## src/rtl/alu_muldiv_if.sv

```systemverilog
// Request/response bundle for alu_muldiv_unit.
// The master drives start, op, a, b and flush. The slave returns the handshake flags and the results.
interface alu_muldiv_if #(
    parameter int unsigned WIDTH = 32
);
    logic             start;
    logic [3:0]       op;
    logic [WIDTH-1:0] a;
    logic [WIDTH-1:0] b;
    logic             flush;
    logic             busy;
    logic             done;
    logic [WIDTH-1:0] result;
    logic [WIDTH-1:0] result_hi;
    logic             zero;
    logic             div_by_zero;

    modport master (
        output start, op, a, b, flush,
        input  busy, done, result, result_hi, zero, div_by_zero
    );

    modport slave (
        input  start, op, a, b, flush,
        output busy, done, result, result_hi, zero, div_by_zero
    );
endinterface

```

## src/rtl/alu_muldiv_unit.sv

```systemverilog
// Execute-stage arithmetic unit.
// The eight single-cycle ALU operations complete with latency 1.
// Multiply and divide, signed and unsigned, iterate for WIDTH cycles.
// Build option FAST_MUL_EN: ops 8 and 9 use a combinational multiplier and complete with latency 1.
module alu_muldiv_unit #(
    parameter int unsigned WIDTH = 32,
    parameter int unsigned CNT_W = 6
) (
    input  logic        clk,
    input  logic        reset,
    alu_muldiv_if.slave bus
);
    localparam int unsigned PW = 2 * WIDTH;

    typedef enum logic [1:0] {IDLE, RUN, DONE} state_t;

    state_t             state, state_d;
    logic               accept_c, step_c, last_c, slow_c;
    logic               a_neg_c, b_neg_c;
    logic [WIDTH-1:0]   a_mag_c, b_mag_c;
    logic [CNT_W-1:0]   cnt;
    logic [WIDTH-1:0]   acc, mq, dvsr, a_q;
    logic               is_div, neg_res, neg_rem, dbz;
    logic [WIDTH:0]     mul_sum_c, rem_sh_c, rem_diff_c;
    logic [WIDTH-1:0]   acc_n_c, mq_n_c;
    logic [PW-1:0]      prod_c, prod_fix_c;
    logic [WIDTH-1:0]   fin_lo_c, fin_hi_c;
    logic [WIDTH-1:0]   alu_res_c, alu_hi_c;
    logic               alu_zero_c;

`ifdef FAST_MUL_EN
    logic [PW-1:0]      up_c, sp_c;
    assign slow_c = (bus.op[3:1] == 3'b101);
    assign up_c   = PW'(bus.a) * PW'(bus.b);
    assign sp_c   = {{WIDTH{bus.a[WIDTH-1]}}, bus.a} * {{WIDTH{bus.b[WIDTH-1]}}, bus.b};
`else
    assign slow_c = (bus.op[3:2] == 2'b10);
`endif

    // Operand magnitudes; odd slow opcodes (muls, divs) are the signed variants
    assign a_neg_c = bus.op[0] & bus.a[WIDTH-1];
    assign b_neg_c = bus.op[0] & bus.b[WIDTH-1];
    assign a_mag_c = a_neg_c ? -bus.a : bus.a;
    assign b_mag_c = b_neg_c ? -bus.b : bus.b;

    // State register
    always_ff @(posedge clk) begin
        if (reset) state <= IDLE;
        else       state <= state_d;
    end

    // Next state and step control; flush wins over start
    always_comb begin
        state_d  = state;
        accept_c = 1'b0;
        step_c   = 1'b0;
        last_c   = 1'b0;
        case (state)
            IDLE, DONE: begin
                state_d = IDLE;
                if (bus.start && !bus.flush) begin
                    accept_c = 1'b1;
                    state_d  = slow_c ? RUN : DONE;
                end
            end
            RUN: begin
                if (bus.flush) begin
                    state_d = IDLE;
                end else begin
                    step_c = 1'b1;
                    if (cnt == '0) begin
                        last_c  = 1'b1;
                        state_d = DONE;
                    end
                end
            end
            default: state_d = IDLE;
        endcase
    end

    // One shift-add multiply step or one restoring-divide step
    always_comb begin
        mul_sum_c  = {1'b0, acc} + (mq[0] ? {1'b0, dvsr} : '0);
        rem_sh_c   = {acc, mq[WIDTH-1]};
        rem_diff_c = rem_sh_c - {1'b0, dvsr};
        if (is_div) begin
            if (!rem_diff_c[WIDTH]) begin
                acc_n_c = rem_diff_c[WIDTH-1:0];
                mq_n_c  = {mq[WIDTH-2:0], 1'b1};
            end else begin
                acc_n_c = rem_sh_c[WIDTH-1:0];
                mq_n_c  = {mq[WIDTH-2:0], 1'b0};
            end
        end else begin
            acc_n_c = mul_sum_c[WIDTH:1];
            mq_n_c  = {mul_sum_c[0], mq[WIDTH-1:1]};
        end
    end

    // Sign fix-up of the final step; divide by zero overrides the magnitude result
    always_comb begin
        prod_c     = {acc_n_c, mq_n_c};
        prod_fix_c = neg_res ? -prod_c : prod_c;
        if (is_div) begin
            if (dbz) begin
                fin_lo_c = '1;
                fin_hi_c = a_q;
            end else begin
                fin_lo_c = neg_res ? -mq_n_c : mq_n_c;
                fin_hi_c = neg_rem ? -acc_n_c : acc_n_c;
            end
        end else begin
            fin_lo_c = prod_fix_c[WIDTH-1:0];
            fin_hi_c = prod_fix_c[PW-1:WIDTH];
        end
    end

    // Single-cycle operations; unused opcodes fall back to add
    always_comb begin
        alu_res_c = bus.a + bus.b;
        alu_hi_c  = '0;
        case (bus.op)
            4'd1: alu_res_c = bus.a - bus.b;
            4'd2: alu_res_c = bus.a & bus.b;
            4'd3: alu_res_c = bus.a | bus.b;
            4'd4: alu_res_c = bus.a ^ bus.b;
            4'd5: alu_res_c = ~(bus.a | bus.b);
            4'd6: alu_res_c = WIDTH'($signed(bus.a) < $signed(bus.b));
            4'd7: alu_res_c = WIDTH'(bus.a != bus.b);
`ifdef FAST_MUL_EN
            4'd8: {alu_hi_c, alu_res_c} = up_c;
            4'd9: {alu_hi_c, alu_res_c} = sp_c;
`endif
            default: alu_res_c = bus.a + bus.b;
        endcase
        alu_zero_c = (bus.op == 4'd7) ? (bus.a != bus.b) : (alu_res_c == '0);
    end

    // Datapath and output registers; results change only when an operation completes
    always_ff @(posedge clk) begin
        if (reset) begin
            cnt             <= '0;
            acc             <= '0;
            mq              <= '0;
            dvsr            <= '0;
            a_q             <= '0;
            is_div          <= 1'b0;
            neg_res         <= 1'b0;
            neg_rem         <= 1'b0;
            dbz             <= 1'b0;
            bus.busy        <= 1'b0;
            bus.done        <= 1'b0;
            bus.result      <= '0;
            bus.result_hi   <= '0;
            bus.zero        <= 1'b0;
            bus.div_by_zero <= 1'b0;
        end else begin
            bus.busy <= (state_d == RUN);
            bus.done <= (state_d == DONE);
            if (accept_c) begin
                if (slow_c) begin
                    cnt     <= CNT_W'(WIDTH - 1);
                    acc     <= '0;
                    mq      <= a_mag_c;
                    dvsr    <= b_mag_c;
                    a_q     <= bus.a;
                    is_div  <= bus.op[1];
                    neg_res <= a_neg_c ^ b_neg_c;
                    neg_rem <= a_neg_c;
                    dbz     <= bus.op[1] && (bus.b == '0);
                end else begin
                    bus.result      <= alu_res_c;
                    bus.result_hi   <= alu_hi_c;
                    bus.zero        <= alu_zero_c;
                    bus.div_by_zero <= 1'b0;
                end
            end
            if (step_c) begin
                acc <= acc_n_c;
                mq  <= mq_n_c;
                cnt <= cnt - CNT_W'(1);
            end
            if (last_c) begin
                bus.result      <= fin_lo_c;
                bus.result_hi   <= fin_hi_c;
                bus.zero        <= (fin_lo_c == '0);
                bus.div_by_zero <= dbz;
            end
        end
    end
endmodule

```

## src/flat_wrapper.sv

```systemverilog
// flat-port wrapper written by rule: the top's interface ports become plain ports
module alu_muldiv_unit_flat 
#(
    parameter int unsigned WIDTH = 32,
    parameter int unsigned CNT_W = 6
)
  (clk, reset, bus_start, bus_op, bus_a, bus_b, bus_flush, bus_busy, bus_done, bus_result, bus_result_hi, bus_zero, bus_div_by_zero);
  alu_muldiv_if #(.WIDTH(WIDTH)) bus_i ();
  input  logic clk;
  input  logic reset;
  input wire logic [$bits(bus_i.start)-1:0] bus_start;
  input wire logic [$bits(bus_i.op)-1:0] bus_op;
  input wire logic [$bits(bus_i.a)-1:0] bus_a;
  input wire logic [$bits(bus_i.b)-1:0] bus_b;
  input wire logic [$bits(bus_i.flush)-1:0] bus_flush;
  output wire logic [$bits(bus_i.busy)-1:0] bus_busy;
  output wire logic [$bits(bus_i.done)-1:0] bus_done;
  output wire logic [$bits(bus_i.result)-1:0] bus_result;
  output wire logic [$bits(bus_i.result_hi)-1:0] bus_result_hi;
  output wire logic [$bits(bus_i.zero)-1:0] bus_zero;
  output wire logic [$bits(bus_i.div_by_zero)-1:0] bus_div_by_zero;
  assign bus_i.start = bus_start;
  assign bus_i.op = bus_op;
  assign bus_i.a = bus_a;
  assign bus_i.b = bus_b;
  assign bus_i.flush = bus_flush;
  assign bus_busy = bus_i.busy;
  assign bus_done = bus_i.done;
  assign bus_result = bus_i.result;
  assign bus_result_hi = bus_i.result_hi;
  assign bus_zero = bus_i.zero;
  assign bus_div_by_zero = bus_i.div_by_zero;
  alu_muldiv_unit #(.WIDTH(WIDTH), .CNT_W(CNT_W)) u_core (.clk(clk), .reset(reset), .bus(bus_i));
endmodule
```

## config.mk

```make
export PLATFORM = ihp-sg13g2
export DESIGN_NAME = alu_muldiv_unit_flat
export DESIGN_NICKNAME = d
export VERILOG_FILES = /design/src/rtl/alu_muldiv_if.sv /design/src/rtl/alu_muldiv_unit.sv /design/src/flat_wrapper.sv
export SDC_FILE = /design/constraint.sdc
export NUM_CORES = 1
export LEC_CHECK = 0
export BUFFER_PORTS_ARGS = -buffer_cell sg13g2_buf_2
export CORE_ASPECT_RATIO = 1.25
export CORE_MARGIN = 22
export CORE_UTILIZATION = 56
export CTS_CLUSTER_SIZE = 8
export DETAILED_ROUTE_END_ITERATION = 7
export PLACE_DENSITY = 0.74
export SLEW_MARGIN = 20
export SYNTH_ARGS = -nofsm -noshare
export SYNTH_HDL_FRONTEND = slang
export SYNTH_SLANG_ARGS = --single-unit
```

## constraint.sdc

```tcl
create_clock -name clk -period 4.3 [get_ports clk]
set_clock_uncertainty 0.15 [all_clocks]
set_input_delay 0 -clock clk [delete_from_list [all_inputs] [get_ports clk]]
set_output_delay 0 -clock clk [all_outputs]
set_load 0.05 [all_outputs]
```

==> flow_metrics.tcl, run 1 <==
set metrics [dict create \
    final-hold-violation-count 0 \
    drv_slew 0 \
    crit_slowest_cell "sg13g2_or4_1" \
    numPortBuffers 139 \
    synth-warning-count 1 \
    die_h_um 365 \
    postSynthCellCount 3975 \
    totalPowerFinal_mw 5.62 \
    holdCritPathClass "in2reg" \
    crit_fanout 8 \
    drt-pass1-iter-count 5 \
    setup_tns_ns 0 \
    multiInputGateArea_um2 31000 \
    drt-initial-drc-count 2601 \
    area_delta_synth_final_pct 7.14 \
    share_clk_of_total_power 0.309 \
    switching_share 0.254 \
    finalWorstPathRequiredPeriod_ns 3.98 \
    detail_route.wl_per_cell_um 29.7 \
    detailedPlacementHpwl_mm 105 \
    cts.root.buffer_cell "sg13g2_buf_16" \
    placement.setup.worst_slack_ns 0.380 \
    synth-seq-area-share 0.218 \
    net-switching-power_mw 1.42 \
    cts_buffer_depth 3 \
    clock_tree_from_tritoncts "done" \
    clkSlewWorstSetupHoldPaths_ns 0.03 \
    cp_data_arrival_time_ns 3.98 \
    viasPerCell 6.94 \
    fin_crit_sh 0.926 \
    crit_path_end_kind "flop" \
    stdcell_area_um2 49600 \
    p_comb_frac 0.214 \
    detailed_place.area_um2 47600 \
    grt.busiest_layer "Metal2" \
    route.final.wire_length_mm 127 \
    clock_sinks 206 \
    post_synthesis_area_per_instance_um2 11.6 \
    clock.fmax_mhz 251 \
    max-vdd-ir-drop_v 0.00611 \
    gr-usage-all-layers 0.147 \
    postSynthRegisterBits 206 \
    gr-usage-metal4 0.0169 \
    finish.utilization 0.608 \
    timing.max_slew.rel_slack 0.673 \
    num_antenna_cells 0 \
    tapCellCount 0 \
    distinct_cell_type_count_after_synthesis 39 \
    post-synth-top-area-cell "sg13g2_dfrbpq_1" \
    initial_core_util 0.568 \
    rsz0062_at_grt "no" \
    critical-path-top-delay-family "simple AND/OR/NAND/NOR gates" \
    fp.dieW_um 301 \
    r2r.worst_path.cells 21 \
    power-per-cell-area_nw_per_um2 113 \
    worstSkewPairLatency_ns 0.26 \
    num-nets-final 4338 \
    cts-buffers-inserted 31 \
    route.antenna.remaining_nets 0 \
    routed-via-count 29599 \
    drt_drc_violations_left 0 \
    grt_pass1_vias 26698 \
    crit_start_category "flop" \
    seq_power_share 0.477 \
    timing.critical_path.slowest_cell_delay_ns 0.33 \
    cp_data_required_time_ns 4.29 \
    first_pass_grt_wire_length_mm 190 \
    most_repeated_cell_in_the_gate_level_netlist_after_synthesis "sg13g2_nand2_1" \
    drv_fanout 0 \
    post_synthesis_instance_area_um2 46300 \
    crit_path_depth 21 \
    fillerInstances 4796 \
    cell_chain_of_the_critical_path "buf_2 -> nand2b_1 -> a221oi_1 -> buf_2 -> a21oi_2 -> nor3_1 -> or4_1 -> nand3_1 -> buf_1 -> a22oi_1 -> nor4_2 -> a21oi_1 -> nand4_1 -> or4_1 -> nor4_2 -> buf_1 -> nand4_1 -> nand2_1 -> xor2_1 -> a21oi_1 -> a21o_1" \
    hold_depth 4 \
    grt_util_metal3 0.206 \
    number_of_endpoints_failing_setup_at_the_final_stage 0 \
    gp_routability_congestion 0.546 \
    outcome "finished clean" \
    design.die.area_um2 110000 \
    tightest_slew_ns 0.821 \
    grt_start_max_net_pins 9 \
    antenna_violations_before_repair 0 \
    synthFlopType "sg13g2_dfrbpq_1" \
    netlist_top_cells_area "sg13g2_dfrbpq_1 22%, sg13g2_xnor2_1 7.3%, sg13g2_nand2_1 7.3%, sg13g2_a21oi_1 7.2%, sg13g2_o21ai_1 7.2%" \
    post_synth_most_frequent_cells "464 x sg13g2_nand2_1, 406 x sg13g2_buf_1, 369 x sg13g2_a21oi_1, 368 x sg13g2_o21ai_1, 347 x sg13g2_nor2_1" \
    layout-drive-gt1-share 0.0490 \
    row_count 84 \
    design.portCount 140 \
    path_class "reg2reg" \
    power.leakage_nw 2160 \
    final-seq-area_um2 10100 \
    globalRouteOverflowTotal 0 \
    crit_buf_inv 4 \
    max_cap_viol 0 \
    power.internal_mw 4.19 \
    yosys.area.top_type_share 0.218 \
    global_routing_usage_on_metal2 0.385 \
    clock_tree.htree_level_count 2 \
    setup_slack_ns 0.317 \
    core_um2 81500 \
]
## stage by stage
stage	cells	hold WS, ns
4_1_cts	4264	0.00224
2_1_floorplan	4180	0.0537
3_5_place_dp	4202	0.0732
5_1_grt	4267	0.0218
6_report	4267	0.0210
3_3_place_gp	4202	0.0672
## power groups by stage
stage	combinational, mW	sequential (mW)	clock (mW)
after floorplan	0.879	2.72	0
after global placement	1.14	2.70	0
after detailed placement	1.15	2.70	0
after CTS	1.17	2.68	1.73
after global routing	1.30	2.68	1.80
final	1.20	2.68	1.74
## worst reg2reg max path, delay by kind of cell, from the launching register on
kind	cells	stage delay, ns
compound gates	6	0.82
simple gates	10	1.86
xor+xnor	1	0.13
flops	1	0.25
buf+inv	4	0.67
## routing by layer
layer / vias up / share of wire / wire (µm)
Metal1: 14110 / - / -
Metal2: 13633 / 0.48 / 60900
Metal3: 1817 / 0.40 / 50600
Metal4: 39 / 0.12 / 15000
Metal5: - / 0.0023 / 294
## path summary, 6_finish.rpt
check,slack (ns),startpoint,endpoint
worst max register to register,0.32,u_core.acc[10]$_SDFFE_PP0P_,u_core.bus.result_hi[30]$_SDFFE_PP0P_
worst max-delay path,0.32,u_core.acc[10]$_SDFFE_PP0P_,u_core.bus.result_hi[30]$_SDFFE_PP0P_
worst min register to register,0.13,u_core.bus.result_hi[12]$_SDFFE_PP0P_,u_core.bus.result_hi[12]$_SDFFE_PP0P_
worst min-delay path,0.02,bus_a[10],u_core.a_q[10]$_SDFFE_PP0P_
## what timing repair did
| item | 4_1_cts | 5_1_grt |
|---|---|---|
| endpoints found under the setup margin | 0 | 6 |
| gates resized for setup | 0 | 2 |
| hold endpoints to repair | 42 | 0 |
| setup buffers | 0 | 3 |
| hold buffers | 28 | 0 |
## logic make-up after synthesis
group | count (synthesis) | share of synthesized area
and+or+nand+nor | 1687 | 0.321
AOI/OAI and AO/OA | 1029 | 0.223
buffers and inverters | 664 | 0.112
xor gates and xnor gates | 332 | 0.104
DFF | 206 | 0.218
muxes | 56 | 0.0224
other | 1 | 0.000157
## registers in the layout (all words and copies together) (netlist names), 6 cells and up
| register | count |
|---|---|
| u_core.a_q | 32 |
| u_core.acc | 32 |
| u_core.bus.result | 32 |
| u_core.bus.result_hi | 32 |
| u_core.dvsr | 32 |
| u_core.mq | 32 |
| u_core.cnt | 6 |
## area by class of cell
class / instances / share of cell area
clock buffers: 33 / 0.0302
clock inverters: 1 / 0.000146
inverters: 136 / 0.0150
multi-input cells: 3104 / 0.626
flip-flops and latches: 206 / 0.203
tie cells: 206 / 0.0301
repair buffers: 581 / 0.0954
## cells in the final DEF (no fill, tap or decap), types with 6 or more instances in the layout
cell and instances:
sg13g2_buf_2 144, sg13g2_nand2b_1 100, sg13g2_buf_1 409, sg13g2_nand2_1 464, sg13g2_mux2_1 55, sg13g2_nor2_1 347, sg13g2_and2_1 65, sg13g2_nor4_1 81
sg13g2_xor2_1 98, sg13g2_or4_1 23, sg13g2_a21oi_1 369, sg13g2_a21o_1 79, sg13g2_or2_1 49, sg13g2_or3_1 20, sg13g2_tiehi 206, sg13g2_nor3_1 140
sg13g2_nor4_2 13, sg13g2_and3_1 30, sg13g2_o21ai_1 368, sg13g2_a221oi_1 80, sg13g2_nand4_1 62, sg13g2_nand3_1 147, sg13g2_nand3b_1 23, sg13g2_dfrbpq_1 206
sg13g2_nor2b_1 82, sg13g2_inv_1 134, sg13g2_and4_1 31, sg13g2_dlygate4sd3_1 28, sg13g2_a21oi_2 6, sg13g2_xnor2_1 234, sg13g2_buf_16 33, sg13g2_a22oi_1 127
Note: power is estimated with default switching activity, not from simulation.
==> run 2: changes to the inputs <==
--- a/config.mk
+++ b/config.mk
@@ -6,12 +6,11 @@
 export NUM_CORES = 1
 export LEC_CHECK = 0
 export BUFFER_PORTS_ARGS = -buffer_cell sg13g2_buf_2
-export CORE_ASPECT_RATIO = 1.25
 export CORE_MARGIN = 22
-export CORE_UTILIZATION = 56
+export CORE_UTILIZATION = 26
+export CTS_BUF_LIST = sg13g2_buf_8
 export CTS_CLUSTER_SIZE = 8
 export DETAILED_ROUTE_END_ITERATION = 7
-export PLACE_DENSITY = 0.74
 export SLEW_MARGIN = 20
 export SYNTH_ARGS = -nofsm -noshare
 export SYNTH_HDL_FRONTEND = slang
==> run 2 against run 1 <==
Net effect:
- sequential share of layout area is 0.19 points higher
- power shrank 9.1%
- hold slack gained 0.037 ns
- critical endpoint unchanged
==> flow_metrics.tcl, run 2 (synthesis results as in run 1) <==
set metrics [dict create \
    fillerInstances 12452 \
    routed-via-count 29710 \
    layout-drive-gt1-share 0.0500 \
    drv_fanout 0 \
    multiInputGateArea_um2 31000 \
    worstSkewPairLatency_ns 0.32 \
    outcome "finished clean" \
    viasPerCell 6.94 \
    initial_core_util 0.262 \
    antenna_violations_before_repair 0 \
    num_antenna_cells 0 \
    cp_data_required_time_ns 4.34 \
    finalWorstPathRequiredPeriod_ns 4.09 \
    design.die.area_um2 217000 \
    drv_slew 0 \
    setup_slack_ns 0.205 \
    clkSlewWorstSetupHoldPaths_ns 0.04 \
    dp.cells 4195 \
    drt-initial-drc-count 2356 \
    row_count 111 \
    die_h_um 466 \
    clock.fmax_mhz 244 \
    drt-pass1-iter-count 5 \
    post_layout_nonfiller_instances 4283 \
    crit_path_end_kind "flop" \
    numPortBuffers 139 \
    clock_tree.htree_level_count 2 \
    cell_chain_of_the_critical_path "buf_1 -> xor2_1 -> nor4_2 -> nand3_1 -> nor4_2 -> or4_1 -> a21o_1 -> nand3_1 -> a21o_1 -> a221oi_1 -> nand3_1 -> or4_1 -> nor4_2 -> buf_1 -> nand4_1 -> nand2_1 -> xor2_1 -> a21oi_1 -> a21o_1" \
    net-switching-power_mw 1.42 \
    share_clk_of_total_power 0.235 \
    mostFrequentLayoutCell "sg13g2_nand2_1" \
    design.portCount 140 \
    core_um2 177000 \
    seq_power_share 0.524 \
    mostFrequentLayoutCells "464 x sg13g2_nand2_1, 403 x sg13g2_buf_1, 368 x sg13g2_o21ai_1, 368 x sg13g2_a21oi_1, 346 x sg13g2_nor2_1" \
    placement.setup.worst_slack_ns 0.284 \
    num-nets-final 4348 \
    max_cap_viol 0 \
    cp_data_arrival_time_ns 4.14 \
    crit_start_category "flop" \
    clock_sinks 206 \
    globalRouteOverflowTotal 0 \
    path_class "reg2reg" \
    switching_share 0.278 \
    drt_drc_violations_left 0 \
    max-vdd-ir-drop_v 0.00266 \
    number_of_endpoints_failing_setup_at_the_final_stage 0 \
    cts-buffers-inserted 33 \
    cts.root.buffer_cell "sg13g2_buf_8" \
    power.leakage_nw 8100 \
    timing.hold.worst.start "bus_b[22]" \
    holdCritPathClass "in2reg" \
    crit_start "u_core.acc[12]$_SDFFE_PP0P_" \
    power-per-cell-area_nw_per_um2 104 \
    rsz0062_at_grt "no" \
    grt_pass1_vias 27604 \
    area_delta_synth_final_pct 6.17 \
    clock_tree_from_tritoncts "done" \
    power.internal_mw 3.68 \
    timing.max_slew.rel_slack 0.746 \
    final-hold-violation-count 0 \
    crit_fanout 7 \
    crit_slowest_cell "sg13g2_a221oi_1" \
    detailedPlacementHpwl_mm 116 \
    gr-usage-all-layers 0.0804 \
    fp.dieW_um 466 \
    worst_r2r_startpoint "u_core.acc[12]$_SDFFE_PP0P_" \
    critical-path-top-delay-family "simple AND/OR/NAND/NOR gates" \
    timing.critical_path.slowest_cell_delay_ns 0.34 \
    fin_crit_sh 0.952 \
    tapCellCount 0 \
    first_pass_grt_wire_length_mm 204 \
    crit_buf_inv 2 \
    grt_start_max_net_pins 9 \
    route.final.wire_length_mm 139 \
    setup_tns_ns 0 \
    cts_buffer_depth 3 \
    route.antenna.remaining_nets 0 \
    p_comb_frac 0.241 \
    tightest_slew_ns 0.638 \
    final-seq-area_um2 10100 \
    gp_routability_congestion 0.566 \
    detail_route.wl_per_cell_um 32.5 \
]
-- run 2: worst paths after layout --
path	to	slack, ns	cells after the start
setup reg to reg	u_core.bus.result_hi[30]$_SDFFE_PP0P_	0.21	19
setup / recovery	u_core.bus.result_hi[30]$_SDFFE_PP0P_	0.21	19
hold / removal	u_core.dvsr[22]$_SDFFE_PP0P_	0.06	5
hold reg to reg	u_core.bus.result_hi[2]$_SDFFE_PP0P_	0.13	2
-- run 2: power by group through the flow --
stage	logic, mW	clock network [mW]	registers (mW)
CTS	1.20	1.19	2.67
global route	1.34	1.27	2.68
detailed placement	1.17	0	2.70
global placement	1.16	0	2.70
finish	1.23	1.20	2.67
floorplan	0.879	0	2.72
-- run 2: worst reg2reg max path, stage delays in order, from the launching register on --
cell	delay (ns)
sg13g2_dfrbpq_1	0.24
sg13g2_buf_1	0.15
sg13g2_xor2_1	0.13
sg13g2_nor4_2	0.22
sg13g2_nand3_1	0.19
sg13g2_nor4_2	0.19
sg13g2_or4_1	0.21
sg13g2_a21o_1	0.23
sg13g2_nand3_1	0.28
sg13g2_a21o_1	0.19
sg13g2_a221oi_1	0.34
sg13g2_nand3_1	0.22
sg13g2_or4_1	0.26
sg13g2_nor4_2	0.19
sg13g2_buf_1	0.15
sg13g2_nand4_1	0.17
sg13g2_nand2_1	0.10
sg13g2_xor2_1	0.13
sg13g2_a21oi_1	0.09
sg13g2_a21o_1	0.13
-- run 2: area by class of cell --
cell class	instances	area share
multi-input combinational	3104	0.631
sequential	206	0.205
timing repair buffer	589	0.100
tie	206	0.0304
clock buffer	35	0.0168
inverter	136	0.0151
clock inverter	7	0.000960
-- run 2: per-layer routing --
layer	routed length, µm	GRT usage
Metal5	320	0
Metal4	11500	0.00584
Metal3	61000	0.127
Metal2	66400	0.196
-- run 2: through the flow --
step / area, µm² / total power [mW] / util / hold WS, ns
3_3_place_gp: 47600 / 3.86 / 0.269 / 0.0553
5_1_grt: 49200 / 5.28 / 0.278 / 0.0526
2_1_floorplan: 47800 / 3.59 / - / 0.0537
4_1_cts: 49100 / 5.07 / 0.277 / 0.0130
6_report: 49200 / 5.11 / 0.278 / 0.0577
3_5_place_dp: 47600 / 3.87 / 0.269 / 0.0553
-- run 2: repair_timing --
item / 4_1_cts / 5_1_grt
setup endpoints to repair: 0 / 10
gates resized for setup: 0 / 3
hold buffers: 42 / 0
setup buffers: 0 / 4
endpoints found under the hold margin: 65 / 0
